--- src/rtl/vram_if0_arb_pkg.sv ---
// Shared definitions for the VRAM interface-0 arbiter: default bus widths and
// the arbiter state encoding.
package vram_if0_arb_pkg;

  localparam int unsigned VRAM_IF0_ADDR_W = 15;
  localparam int unsigned VRAM_IF0_DATA_W = 32;
  localparam int unsigned BYTESEL_W       = 4;

  typedef enum logic [1:0] {
    ST_IDLE = 2'd0,
    ST_WAIT = 2'd1,
    ST_DONE = 2'd2
  } arb_state_e;

endpackage

--- src/rtl/vram_if0_arb.sv ---
// Two-requester arbiter for VRAM interface 0.
// Grants one requester at a time (fixed priority to r0 or round-robin), holds
// the winner's access on the if0_* port until the VRAM acknowledges, then
// returns a one-cycle rN_ack with captured read data.
// Ports:
//   clk, reset_n         clock, synchronous active-low reset
//   cfg_r0_prio          1 = r0 always wins a tie, 0 = round-robin
//   rN_req/addr/wrdata/wrbytesel/write   requester N access (N=0,1)
//   rN_ack, rN_rddata    completion pulse and held read data
//   if0_*                registered access toward the VRAM port
//   if0_ack, if0_rddata  VRAM completion and read data
//   arb_busy             high whenever the arbiter is not idle
module vram_if0_arb
  import vram_if0_arb_pkg::*;
#(
  parameter int unsigned ADDR_W = VRAM_IF0_ADDR_W,
  parameter int unsigned DATA_W = VRAM_IF0_DATA_W
) (
  input  logic              clk,
  input  logic              reset_n,
  input  logic              cfg_r0_prio,

  input  logic              r0_req,
  input  logic [ADDR_W-1:0] r0_addr,
  input  logic [DATA_W-1:0] r0_wrdata,
  input  logic [3:0]        r0_wrbytesel,
  input  logic              r0_write,
  output logic              r0_ack,
  output logic [DATA_W-1:0] r0_rddata,

  input  logic              r1_req,
  input  logic [ADDR_W-1:0] r1_addr,
  input  logic [DATA_W-1:0] r1_wrdata,
  input  logic [3:0]        r1_wrbytesel,
  input  logic              r1_write,
  output logic              r1_ack,
  output logic [DATA_W-1:0] r1_rddata,

  output logic [ADDR_W-1:0] if0_addr,
  output logic [DATA_W-1:0] if0_wrdata,
  output logic [3:0]        if0_wrbytesel,
  output logic              if0_write,
  output logic              if0_strobe,
  input  logic              if0_ack,
  input  logic [DATA_W-1:0] if0_rddata,

  output logic              arb_busy
);

  // Winner select: 0 = requester 0, 1 = requester 1. On a tie in round-robin
  // mode the requester that did not win last time is chosen.
  function automatic logic pick_winner(input logic req0, input logic req1,
                                       input logic prio0, input logic last);
    logic win;
    win = 1'b0;
    if (req0 && req1) begin
      win = prio0 ? 1'b0 : ~last;
    end else if (req1) begin
      win = 1'b1;
    end
    return win;
  endfunction

  arb_state_e state_q, state_d;

  // last_grant_q also identifies the requester owning the access in WAIT,
  // since it is updated on every grant.
  logic              last_grant_q, last_grant_d;
  logic              win_c;
  logic              any_req_c;

  logic [ADDR_W-1:0] if0_addr_d;
  logic [DATA_W-1:0] if0_wrdata_d;
  logic [3:0]        if0_wrbytesel_d;
  logic              if0_write_d;
  logic              if0_strobe_d;
  logic              r0_ack_d, r1_ack_d;
  logic [DATA_W-1:0] r0_rddata_d, r1_rddata_d;
  logic              arb_busy_d;

  assign any_req_c = r0_req | r1_req;
  assign win_c     = pick_winner(r0_req, r1_req, cfg_r0_prio, last_grant_q);

  // State and output registers.
  always_ff @(posedge clk) begin
    if (!reset_n) begin
      state_q       <= ST_IDLE;
      last_grant_q  <= 1'b1;
      if0_addr      <= '0;
      if0_wrdata    <= '0;
      if0_wrbytesel <= '0;
      if0_write     <= 1'b0;
      if0_strobe    <= 1'b0;
      r0_ack        <= 1'b0;
      r1_ack        <= 1'b0;
      r0_rddata     <= '0;
      r1_rddata     <= '0;
      arb_busy      <= 1'b0;
    end else begin
      state_q       <= state_d;
      last_grant_q  <= last_grant_d;
      if0_addr      <= if0_addr_d;
      if0_wrdata    <= if0_wrdata_d;
      if0_wrbytesel <= if0_wrbytesel_d;
      if0_write     <= if0_write_d;
      if0_strobe    <= if0_strobe_d;
      r0_ack        <= r0_ack_d;
      r1_ack        <= r1_ack_d;
      r0_rddata     <= r0_rddata_d;
      r1_rddata     <= r1_rddata_d;
      arb_busy      <= arb_busy_d;
    end
  end

  // Next-state logic; requests are only looked at in IDLE.
  always_comb begin
    state_d = state_q;
    case (state_q)
      ST_IDLE: if (any_req_c) state_d = ST_WAIT;
      ST_WAIT: if (if0_ack)   state_d = ST_DONE;
      ST_DONE: state_d = ST_IDLE;
      default: state_d = ST_IDLE;
    endcase
  end

  // Next values of the registered outputs.
  always_comb begin
    last_grant_d    = last_grant_q;
    if0_addr_d      = if0_addr;
    if0_wrdata_d    = if0_wrdata;
    if0_wrbytesel_d = if0_wrbytesel;
    if0_write_d     = if0_write;
    if0_strobe_d    = if0_strobe;
    r0_ack_d        = 1'b0;
    r1_ack_d        = 1'b0;
    r0_rddata_d     = r0_rddata;
    r1_rddata_d     = r1_rddata;
    arb_busy_d      = (state_d != ST_IDLE);

    case (state_q)
      ST_IDLE: begin
        if (any_req_c) begin
          last_grant_d = win_c;
          if0_strobe_d = 1'b1;
          if (win_c) begin
            if0_addr_d      = r1_addr;
            if0_wrdata_d    = r1_wrdata;
            if0_wrbytesel_d = r1_wrbytesel;
            if0_write_d     = r1_write;
          end else begin
            if0_addr_d      = r0_addr;
            if0_wrdata_d    = r0_wrdata;
            if0_wrbytesel_d = r0_wrbytesel;
            if0_write_d     = r0_write;
          end
        end
      end
      ST_WAIT: begin
        // Read data is captured only for reads; writes keep the old value.
        if (if0_ack) begin
          if0_strobe_d = 1'b0;
          if (last_grant_q) begin
            r1_ack_d = 1'b1;
            if (!if0_write) r1_rddata_d = if0_rddata;
          end else begin
            r0_ack_d = 1'b1;
            if (!if0_write) r0_rddata_d = if0_rddata;
          end
        end
      end
      default: ;
    endcase
  end

endmodule

--- config.mk ---
export PLATFORM = asap7
export DESIGN_NAME = vram_if0_arb
export DESIGN_NICKNAME = d
export VERILOG_FILES = /design/src/rtl/vram_if0_arb_pkg.sv /design/src/rtl/vram_if0_arb.sv
export SDC_FILE = /design/constraint.sdc
export NUM_CORES = 1
export LEC_CHECK = 0
export BUFFER_PORTS_ARGS = -buffer_cell BUFx3_ASAP7_75t_R
export CAP_MARGIN = 0
export CELL_PAD_IN_SITES_DETAIL_PLACEMENT = 0
export CELL_PAD_IN_SITES_GLOBAL_PLACEMENT = 1
export CORE_ASPECT_RATIO = 0.6
export CORE_MARGIN = 0.5
export CORE_UTILIZATION = 43
export CORNER = WC
export CTS_BUF_LIST = BUFx8_ASAP7_75t_R
export DETAILED_ROUTE_END_ITERATION = 16
export PLACE_DENSITY_LB_ADDON = 0.1
export SETUP_SLACK_MARGIN = 20.0
export SYNTH_ARGS = -nofsm -noshare
export SYNTH_HDL_FRONTEND = slang
export SYNTH_SLANG_ARGS = --single-unit
--- constraint.sdc ---
# times in ps, capacitances in fF
create_clock -name clk -period 740 [get_ports clk]
set_input_delay 111 -clock clk [delete_from_list [all_inputs] [get_ports clk]]
set_output_delay 111 -clock clk [all_outputs]
set_load 5 [all_outputs]
==> flow_metrics.env, run 1 <==
export IMPL_status="finished clean"
export IMPL_hold_path_class="in -> reg"
export IMPL_num_fill_cells=1177
export IMPL_grt_usage=0.09758
export IMPL_dieArea_um2=259.1
export IMPL_fin_ws_ps=268.9
export IMPL_comb_power_share=0.277
export IMPL_wl_per_cell_um=2.126
export IMPL_fin_crit_sh=0.6366
export IMPL_stdcell_count=992
export IMPL_clock_latency_ps=88
export IMPL_min_period_ps=471.1
export IMPL_cts_buffers=17
export IMPL_ys_ff_latch=123
export IMPL_fin_skew_ps=4.734
export IMPL_p_seq_frac=0.424
export IMPL_nets=1035
export IMPL_vias=6853
export IMPL_multiInputGateArea_um2=36.55
export IMPL_rows=43
export IMPL_synth_flop_cell="DFFHQNx1"
export IMPL_yosysWarnings=1
export IMPL_drive_above_1_share=0.5861
export IMPL_wl_m3_um=826
export IMPL_fmax_mhz=2123
export IMPL_synth_area_top_cells="DFFHQNx1 37%, OA211x2 14%, BUFx6f 9.3%"
export IMPL_initial_core_util=0.4336
export IMPL_pin_count=262
export IMPL_grt_pass1_vias=6581
export IMPL_slowest_stage="DFFHQNx1"
export IMPL_cp_arrival_ps=537
export IMPL_p_clk_frac=0.299
export IMPL_p_leak_nw=1535
export IMPL_htree_levels=4
export IMPL_m4_length_um=327
export IMPL_die_width_um=20.45
export IMPL_rsz0062_at_grt="false"
export IMPL_io_buffer_count=261
export IMPL_grt_pass1_wl_mm=3.204
export IMPL_slew_headroom=0.1668
export IMPL_synth_distinct_cells=21
export IMPL_grt_remaining_overflow=0
export IMPL_synth_top_area_share=0.3675
export IMPL_p_sw_frac=0.2903
export IMPL_ant_nets=0
export IMPL_post_place_ws_ps=243.6
export IMPL_dr_pass1_iters=4
export IMPL_cp_start_kind="register"
export IMPL_cpPeakStageDelay_ps=129
export IMPL_postCtsSetupBuffers=0
export IMPL_drt_initial_drc_count=152
export IMPL_holdBufCountCts=0
export IMPL_p_per_area_mw_per_mm2=3916
export IMPL_cp_required_ps=805
export IMPL_antenna_cells=0
export IMPL_crit_type="reg -> reg"
export IMPL_via_per_inst=6.908
export IMPL_place_gp_congestion=0.5583
export IMPL_tightest_slew_ps=266.6
export IMPL_drc=0
export IMPL_root_buffer="BUFx8"
export IMPL_post_cts_resized=0
export IMPL_cts_tree="built"
export IMPL_peakVddDrop_mv=1.487
export IMPL_regArea_um2=35.87
export IMPL_synthCells=782
export IMPL_finalHoldViolations=0
export IMPL_seq_area_frac_synth=0.3675
export IMPL_cts_sinks=123
export IMPL_async_reset_ff_frac=0
export IMPL_placed_cells=960
export IMPL_fin_hold_ws_ps=70.99
export IMPL_crit_chain="AND3x1 -> BUFx2 -> OA21x2 -> OA211x2"
export IMPL_clk_pin_slew_ps=21
export IMPL_end_kind="register"
export IMPL_slew_viol_final=0
export IMPL_syn2layout_area_growth_pct=10.77
export IMPL_avgSynthCellArea_um2=0.1248
export IMPL_internal_power_w=0.0002990
export IMPL_setup_viol=0
export IMPL_netlist_top_cells_count="124 x INVx1, 123 x DFFHQNx1, 117 x OA211x2"
export IMPL_synth_area_leader_cell="DFFHQNx1"
export IMPL_synth_most_common_cell="INVx1"
export IMPL_dp_hpwl_mm=1.443
export IMPL_grt_max_degree=78
export IMPL_coreArea_um2=225.1
export IMPL_cts_buffer_depth=2
export IMPL_path_max_fanout=18
export IMPL_syn_area_um2=97.60
export IMPL_drv_cap=0
export IMPL_finalWirelength_mm=2.109
export IMPL_switchingPower_w=0.0001229
export IMPL_fin_tns_setup_ps=0
export IMPL_synth_nets=924
export IMPL_dieHeight_um=12.67
export IMPL_wl_m2_um=867
-- worst max-delay path, delay by kind of cell, from the launching register on --
kind / cells / cell delay, ps
flip-flops: 1 / 129
AND/OR/NAND/NOR: 1 / 124
buffers and inverters: 1 / 100
AO/OA/AOI/OAI: 2 / 90
-- per-stage QoR --
stage	area, µm²	util	power [W]
2_1_floorplan	97.60	-	0.0002921
4_1_cts	108.1	0.4803	0.0004256
5_1_grt	108.1	0.4803	0.0004364
3_5_place_dp	104.2	0.4628	0.0003014
3_3_place_gp	104.2	0.4628	0.0003011
6_report	108.1	0.4803	0.0004234
-- path summary, 6_finish.rpt --
path,startpoint,endpoint,slack [ps],cells after the start
worst min register to register,last_grant_q,r0_ack,101,1
worst max register to register,state_q[1],if0_addr[4],269,4
worst max-delay path,state_q[1],if0_addr[4],269,4
worst min-delay path,if0_ack,state_q[0],71,3
-- area by class of cell --
type,count,share of cell area
clock buffer,18,0.02913
clock inverter,14,0.007283
inverter,125,0.05084
multi-input combinational,356,0.3381
sequential,123,0.3318
tap,86,0.02320
timing repair buffer,270,0.2197
-- layout by cell type (no fill, tap or decap), drive strengths merged --
cell type | netlist | final
BUF | 178 | 288
INV | 125 | 139
DFFHQN | 123 | 123
OA211 | 117 | 117
NAND2 | 65 | 65
OA21 | 55 | 55
OR4 | 54 | 54
OR2 | 53 | 53
AND2 | 5 | 5
AND3 | 3 | 3
OAI21 | 1 | 1
NAND3 | 1 | 1
AOI21 | 1 | 1
OR3 | 1 | 1
-- flip-flops by register name, indices dropped and copies added, names as in the netlist --
register and count:
arb_busy 1, r0_ack 1, r1_rddata 32, if0_wrdata 32, if0_wrbytesel 4, if0_addr 15, if0_write 1, r0_rddata 32
state_q 2, last_grant_q 1, if0_strobe 1, r1_ack 1
-- cell families after synthesis --
logic type,share of synthesized area
flip-flops,0.3675
AO/OA/AOI/OAI,0.1997
AND/OR/NAND/NOR,0.1748
buffers and inverters,0.2580
-- metal layers --
metal | vias to the layer above | track usage | share of wire
M1 | 2679 | - | -
M2 | 3506 | 0.2408 | 0.41
M3 | 526 | 0.1534 | 0.39
M4 | 142 | 0.06020 | 0.16
M5 | 0 | 0.03266 | 0.041
M6 | 0 | 0 | 0
M7 | - | 0 | 0
-- power by group through the flow --
stage / Combinational [W] / Clock [W] / Sequential [W]
finish: 0.000117 / 0.000127 / 0.000180
global placement: 0.000117 / 0 / 0.000184
CTS: 0.000117 / 0.000129 / 0.000180
detailed placement: 0.000117 / 0 / 0.000184
floorplan: 0.000108 / 0 / 0.000184
global route: 0.000122 / 0.000134 / 0.000180
(Power assumes the default switching activity.)
==> run 2, diff against run 1 <==
--- a/config.mk
+++ b/config.mk
@@ -11,7 +11,7 @@
 export CELL_PAD_IN_SITES_GLOBAL_PLACEMENT = 1
 export CORE_ASPECT_RATIO = 0.6
 export CORE_MARGIN = 0.5
-export CORE_UTILIZATION = 43
+export CORE_UTILIZATION = 40
 export CORNER = WC
 export CTS_BUF_LIST = BUFx8_ASAP7_75t_R
 export DETAILED_ROUTE_END_ITERATION = 16
==> constraint.sdc (replaced) <==
# times in ps, capacitances in fF
create_clock -name clk -period 470 [get_ports clk]
set_input_delay 70.5 -clock clk [delete_from_list [all_inputs] [get_ports clk]]
set_output_delay 70.5 -clock clk [all_outputs]
set_load 5 [all_outputs]
==> run 2 against run 1 <==
Compared with the run above: sequential cell count is the same; design area is 1.4% higher; critical path depth grew 1; clock power increased by 76%; critical path type unchanged; critical endpoint is now r1_rddata[24]; largest power group unchanged.
==> flow_metrics.env, run 2 (same netlist as run 1, synthesis figures left out) <==
export IMPL_status="finished clean"
export IMPL_post_cts_resized=0
export IMPL_p_per_area_mw_per_mm2=6309
export IMPL_grt_pass1_vias=6611
export IMPL_place_gp_congestion=0.5587
export IMPL_root_buffer="BUFx8"
export IMPL_finalHoldViolations=0
export IMPL_p_leak_nw=1569
export IMPL_grt_max_degree=65
export IMPL_finalWirelength_mm=2.122
export IMPL_holdBufCountCts=0
export IMPL_fin_crit_sh=0.8876
export IMPL_dieHeight_um=13.10
export IMPL_tightest_slew_ps=193.3
export IMPL_drt_initial_drc_count=176
export IMPL_antenna_cells=0
export IMPL_final_cell_mix="263 x BUFx3, 123 x INVx1, 123 x DFFHQNx1, 117 x OA211x2, 64 x NAND2x1"
export IMPL_drv_cap=0
export IMPL_largestRegisters="if0_wrdata x32, r0_rddata x32, r1_rddata x32"
export IMPL_cts_tree="built"
export IMPL_drc=0
export IMPL_crit_start="state_q[1]"
export IMPL_crit_type="reg -> reg"
export IMPL_io_buffer_count=261
export IMPL_dieArea_um2=277.2
export IMPL_cts_sinks=123
export IMPL_min_period_ps=417.2
export IMPL_slew_viol_final=0
export IMPL_cpPeakStageDelay_ps=129
export IMPL_coreArea_um2=238.6
export IMPL_pin_count=262
export IMPL_wl_per_cell_um=2.122
export IMPL_slew_headroom=0.3960
export IMPL_cp_required_ps=538
export IMPL_initial_core_util=0.4090
export IMPL_nets=1041
export IMPL_dr_pass1_iters=6
export IMPL_dp_hpwl_mm=1.494
export IMPL_crit_chain="NAND2x2 -> OR4x1 -> BUFx6f -> NAND2x1 -> OA211x2"
export IMPL_slowest_stage="DFFHQNx1"
export IMPL_hp_start="if0_rddata[24]"
export IMPL_grt_pass1_wl_mm=3.235
export IMPL_grt_usage=0.09288
export IMPL_fin_tns_setup_ps=0
export IMPL_peakVddDrop_mv=2.135
export IMPL_path_max_fanout=64
export IMPL_cp_start_kind="register"
export IMPL_fin_skew_ps=5.661
export IMPL_cts_buffer_depth=2
export IMPL_cts_buffers=17
export IMPL_end_kind="register"
export IMPL_rsz0062_at_grt="false"
export IMPL_fmax_mhz=2397
export IMPL_layout_commonest_cell="BUFx3"
export IMPL_via_per_inst=6.916
export IMPL_cp_arrival_ps=486
export IMPL_crit_buf_inv=1
export IMPL_die_width_um=21.17
export IMPL_setup_viol=0
export IMPL_drive_above_1_share=0.5943
export IMPL_htree_levels=4
export IMPL_clk_pin_slew_ps=24
export IMPL_reg2reg_from="state_q[1]"
export IMPL_grt_remaining_overflow=0
export IMPL_postCtsSetupBuffers=0
export IMPL_syn2layout_area_growth_pct=12.35
export IMPL_hold_path_class="in -> reg"
export IMPL_crit_family="flip-flops"
export IMPL_clock_latency_ps=89
export IMPL_vias=6916
export IMPL_ant_nets=0
export IMPL_fin_total_pwr_w=0.0006919
export IMPL_rows=44
-- run 2: changes by cell type in the layout (fill, tap and decap cells not counted) --
cell | previous run | this run
INVx2 | 8 | 5
INVx3 | 3 | 4
INVx1 | 128 | 123
INVx4 | 0 | 4
BUFx8 | 18 | 21
BUFx6f | 2 | 10
BUFx5 | 2 | 0
-- run 2: per-stage QoR --
stage,setup slack [ps],instances,cell area (µm²),utilization,hold WS (ps)
5_1_grt,51.55,1000,109.7,0.4595,21.97
3_5_place_dp,64.20,968,105.2,0.4407,108.2
3_3_place_gp,74.21,968,105.2,0.4407,105.7
2_1_floorplan,104.5,782,97.60,-,99.10
6_report,52.82,1000,109.7,0.4595,29.37
4_1_cts,65.25,1000,109.7,0.4595,25.22
-- run 2: worst paths after layout --
path | end | cells after the start | slack (ps)
setup reg to reg | r1_rddata[24] | 5 | 53
setup / recovery | r1_rddata[24] | 5 | 53
hold reg to reg | r0_ack | 1 | 103
hold / removal | r1_rddata[24] | 2 | 29
-- run 2: power by group --
part           internal [W]  total, W  switching (W)
Clock              0.000125  0.000224      0.0000991
Combinational     0.0000918  0.000186      0.0000926
Sequential         0.000273  0.000282     0.00000884
Total              0.000490  0.000692       0.000201
-- run 2: area by class of cell --
cell class	instances	area, µm²
clock buffers	21	3.674
clock inverters	11	0.8165
fillers	1275	129.0
inverters	125	5.497
multi-input cells	356	36.55
flip-flops and latches	123	35.87
well taps	88	2.566
repair buffers	276	24.68
-- run 2: per-layer routing --
metal  routed length (µm)  GRT usage  vias to the layer above
M1                      -          -                     2691
M5                    106    0.03197                        4
M7                      0          0                        -
M4                    275    0.05690                      164
M2                    901     0.2185                     3521
M3                    837     0.1510                      534
M6                      0          0                        2
==> run 3, diff against run 2 <==
--- a/config.mk
+++ b/config.mk
@@ -10,7 +10,7 @@
 export CELL_PAD_IN_SITES_DETAIL_PLACEMENT = 0
 export CELL_PAD_IN_SITES_GLOBAL_PLACEMENT = 1
 export CORE_ASPECT_RATIO = 0.6
-export CORE_MARGIN = 0.5
+export CORE_MARGIN = 2
 export CORE_UTILIZATION = 40
 export CORNER = WC
 export CTS_BUF_LIST = BUFx8_ASAP7_75t_R
==> run 3 against run 2 <==
Compared with the run above: total power down 0.39%; register-to-register slack better by 9 ps; design area down 0.11%; die area up 40%; critical endpoint is now if0_wrdata[23].
==> flow_metrics.env, run 3 (same netlist as run 1, synthesis figures left out) <==
export IMPL_min_path_cells=2
export IMPL_htree_levels=4
export IMPL_drc=0
export IMPL_fin_total_pwr_w=0.0006891
export IMPL_slew_viol_final=0
export IMPL_post_cts_resized=0
export IMPL_finalHoldViolations=0
export IMPL_m2_usage=0.1591
export IMPL_place_gp_congestion=0.5584
export IMPL_cp_required_ps=552
export IMPL_holdBufCountCts=0
export IMPL_cts_buffers=17
export IMPL_root_buffer="BUFx8"
export IMPL_reg2reg_from="last_grant_q"
export IMPL_min_to="r0_rddata[11]"
export IMPL_end_kind="register"
export IMPL_clk_pin_slew_ps=22
export IMPL_wl_per_cell_um=2.562
export IMPL_cp_arrival_ps=490
export IMPL_peakVddDrop_mv=1.731
export IMPL_status="finished clean"
export IMPL_path_max_fanout=20
export IMPL_tightest_slew_ps=166.0
export IMPL_grt_usage=0.07815
export IMPL_via_per_inst=6.979
export IMPL_cts_buffer_depth=2
export IMPL_initial_core_util=0.4090
export IMPL_comb_power_share=0.270
export IMPL_use_m4=0.05746
export IMPL_ant_nets=0
export IMPL_crit_type="reg -> reg"
export IMPL_grt_pass1_wl_mm=3.824
export IMPL_hold_path_class="in -> reg"
export IMPL_finalWirelength_mm=2.565
export IMPL_p_leak_nw=1564
export IMPL_p_sw_frac=0.2834
export IMPL_fin_tns_setup_ps=0
export IMPL_drive_above_1_share=0.5915
export IMPL_grt_remaining_overflow=0
export IMPL_internal_power_w=0.0004923
export IMPL_pin_count=262
export IMPL_dieArea_um2=389.0
export IMPL_num_fill_cells=1228
export IMPL_fin_crit_sh=0.8692
export IMPL_dr_pass1_iters=4
export IMPL_coreArea_um2=238.6
export IMPL_cts_sinks=123
export IMPL_io_buffer_count=261
export IMPL_grt_max_degree=65
export IMPL_fin_skew_ps=4.624
export IMPL_rsz0062_at_grt="false"
export IMPL_layout_commonest_cell="BUFx3"
export IMPL_largestRegisters="if0_wrdata x32, r0_rddata x32, r1_rddata x32"
export IMPL_dp_hpwl_mm=1.916
export IMPL_slew_headroom=0.4814
export IMPL_drt_initial_drc_count=155
export IMPL_vias=6986
export IMPL_postCtsSetupBuffers=0
export IMPL_gr_usage_m3=0.1297
export IMPL_p_clk_frac=0.320
export IMPL_multiInputGateArea_um2=36.55
export IMPL_syn2layout_area_growth_pct=12.23
export IMPL_fmax_mhz=2448
export IMPL_p_per_area_mw_per_mm2=6291
export IMPL_hp_start="if0_rddata[11]"
export IMPL_min_period_ps=408.5
export IMPL_grt_pass1_vias=6717
export IMPL_dieHeight_um=16.10
export IMPL_antenna_cells=0
export IMPL_setup_viol=0
export IMPL_cp_start_kind="register"
export IMPL_r2r_setup_slack_ps=61
export IMPL_drv_cap=0
export IMPL_r2r_end="if0_wrdata[23]"
export IMPL_rr_worst_depth=5
export IMPL_nets=1042
export IMPL_final_cell_mix="263 x BUFx3, 126 x INVx1, 123 x DFFHQNx1, 117 x OA211x2, 64 x NAND2x1"
export IMPL_die_width_um=24.17
export IMPL_p_seq_frac=0.410
export IMPL_top_usage_layer="M2"
export IMPL_regArea_um2=35.87
export IMPL_cts_tree="built"
export IMPL_clock_latency_ps=89
export IMPL_switchingPower_w=0.0001953
export IMPL_rows=44
run 3: through the flow:
| step | instance area, µm² | setup slack [ps] | util | instances | hold slack (ps) |
|---|---|---|---|---|---|
| after detailed placement | 105.1 | 71.13 | 0.4404 | 969 | 110.6 |
| after floorplan | 97.60 | 104.5 | - | 782 | 99.10 |
| final | 109.5 | 61.48 | 0.4590 | 1001 | 28.62 |
| after global placement | 105.1 | 77.06 | 0.4404 | 969 | 107.4 |
| after global routing | 109.5 | 46.19 | 0.4590 | 1001 | 21.60 |
| after CTS | 109.5 | 66.57 | 0.4590 | 1001 | 25.03 |
run 3: layout make-up:
class | instances | area share
timing repair buffer | 277 | 0.2248
tap | 88 | 0.02343
clock inverter | 10 | 0.005324
sequential | 123 | 0.3274
inverter | 125 | 0.05018
multi-input combinational | 356 | 0.3337
clock buffer | 22 | 0.03514
run 3: worst max-delay path by stage:
stage                 startpoint        endpoint  slack (ps)
global placement      state_q[1]   if0_wrdata[9]          77
floorplan             state_q[1]    r0_rddata[2]         104
finish              last_grant_q  if0_wrdata[23]          61
global route        last_grant_q  if0_wrdata[16]          46
detailed placement  last_grant_q  if0_wrdata[25]          71
CTS                 last_grant_q  if0_wrdata[23]          67
run 3: power by group through the flow:
| stage | Clock [W] | Sequential (W) | Combinational, W |
|---|---|---|---|
| final | 0.000220 | 0.000283 | 0.000186 |
| after global placement | 0 | 0.000290 | 0.000186 |
| after detailed placement | 0 | 0.000290 | 0.000187 |
| after CTS | 0.000225 | 0.000283 | 0.000188 |
| after floorplan | 0 | 0.000289 | 0.000170 |
| after global routing | 0.000234 | 0.000283 | 0.000195 |
run 3: worst max-delay path, stage by stage (launching register included):
cell	delay [ps]
DFFHQNx1	95
INVx2	31
OA21x2	80
BUFx2	70
OR4x1	62
OA211x2	55
run 3: layer usage:
layer | up-vias | wire (µm)
M1 | 2693 | -
M2 | 3601 | 956
M3 | 483 | 1011
M4 | 209 | 358
M5 | 0 | 238
M6 | 0 | 0
M7 | - | 0
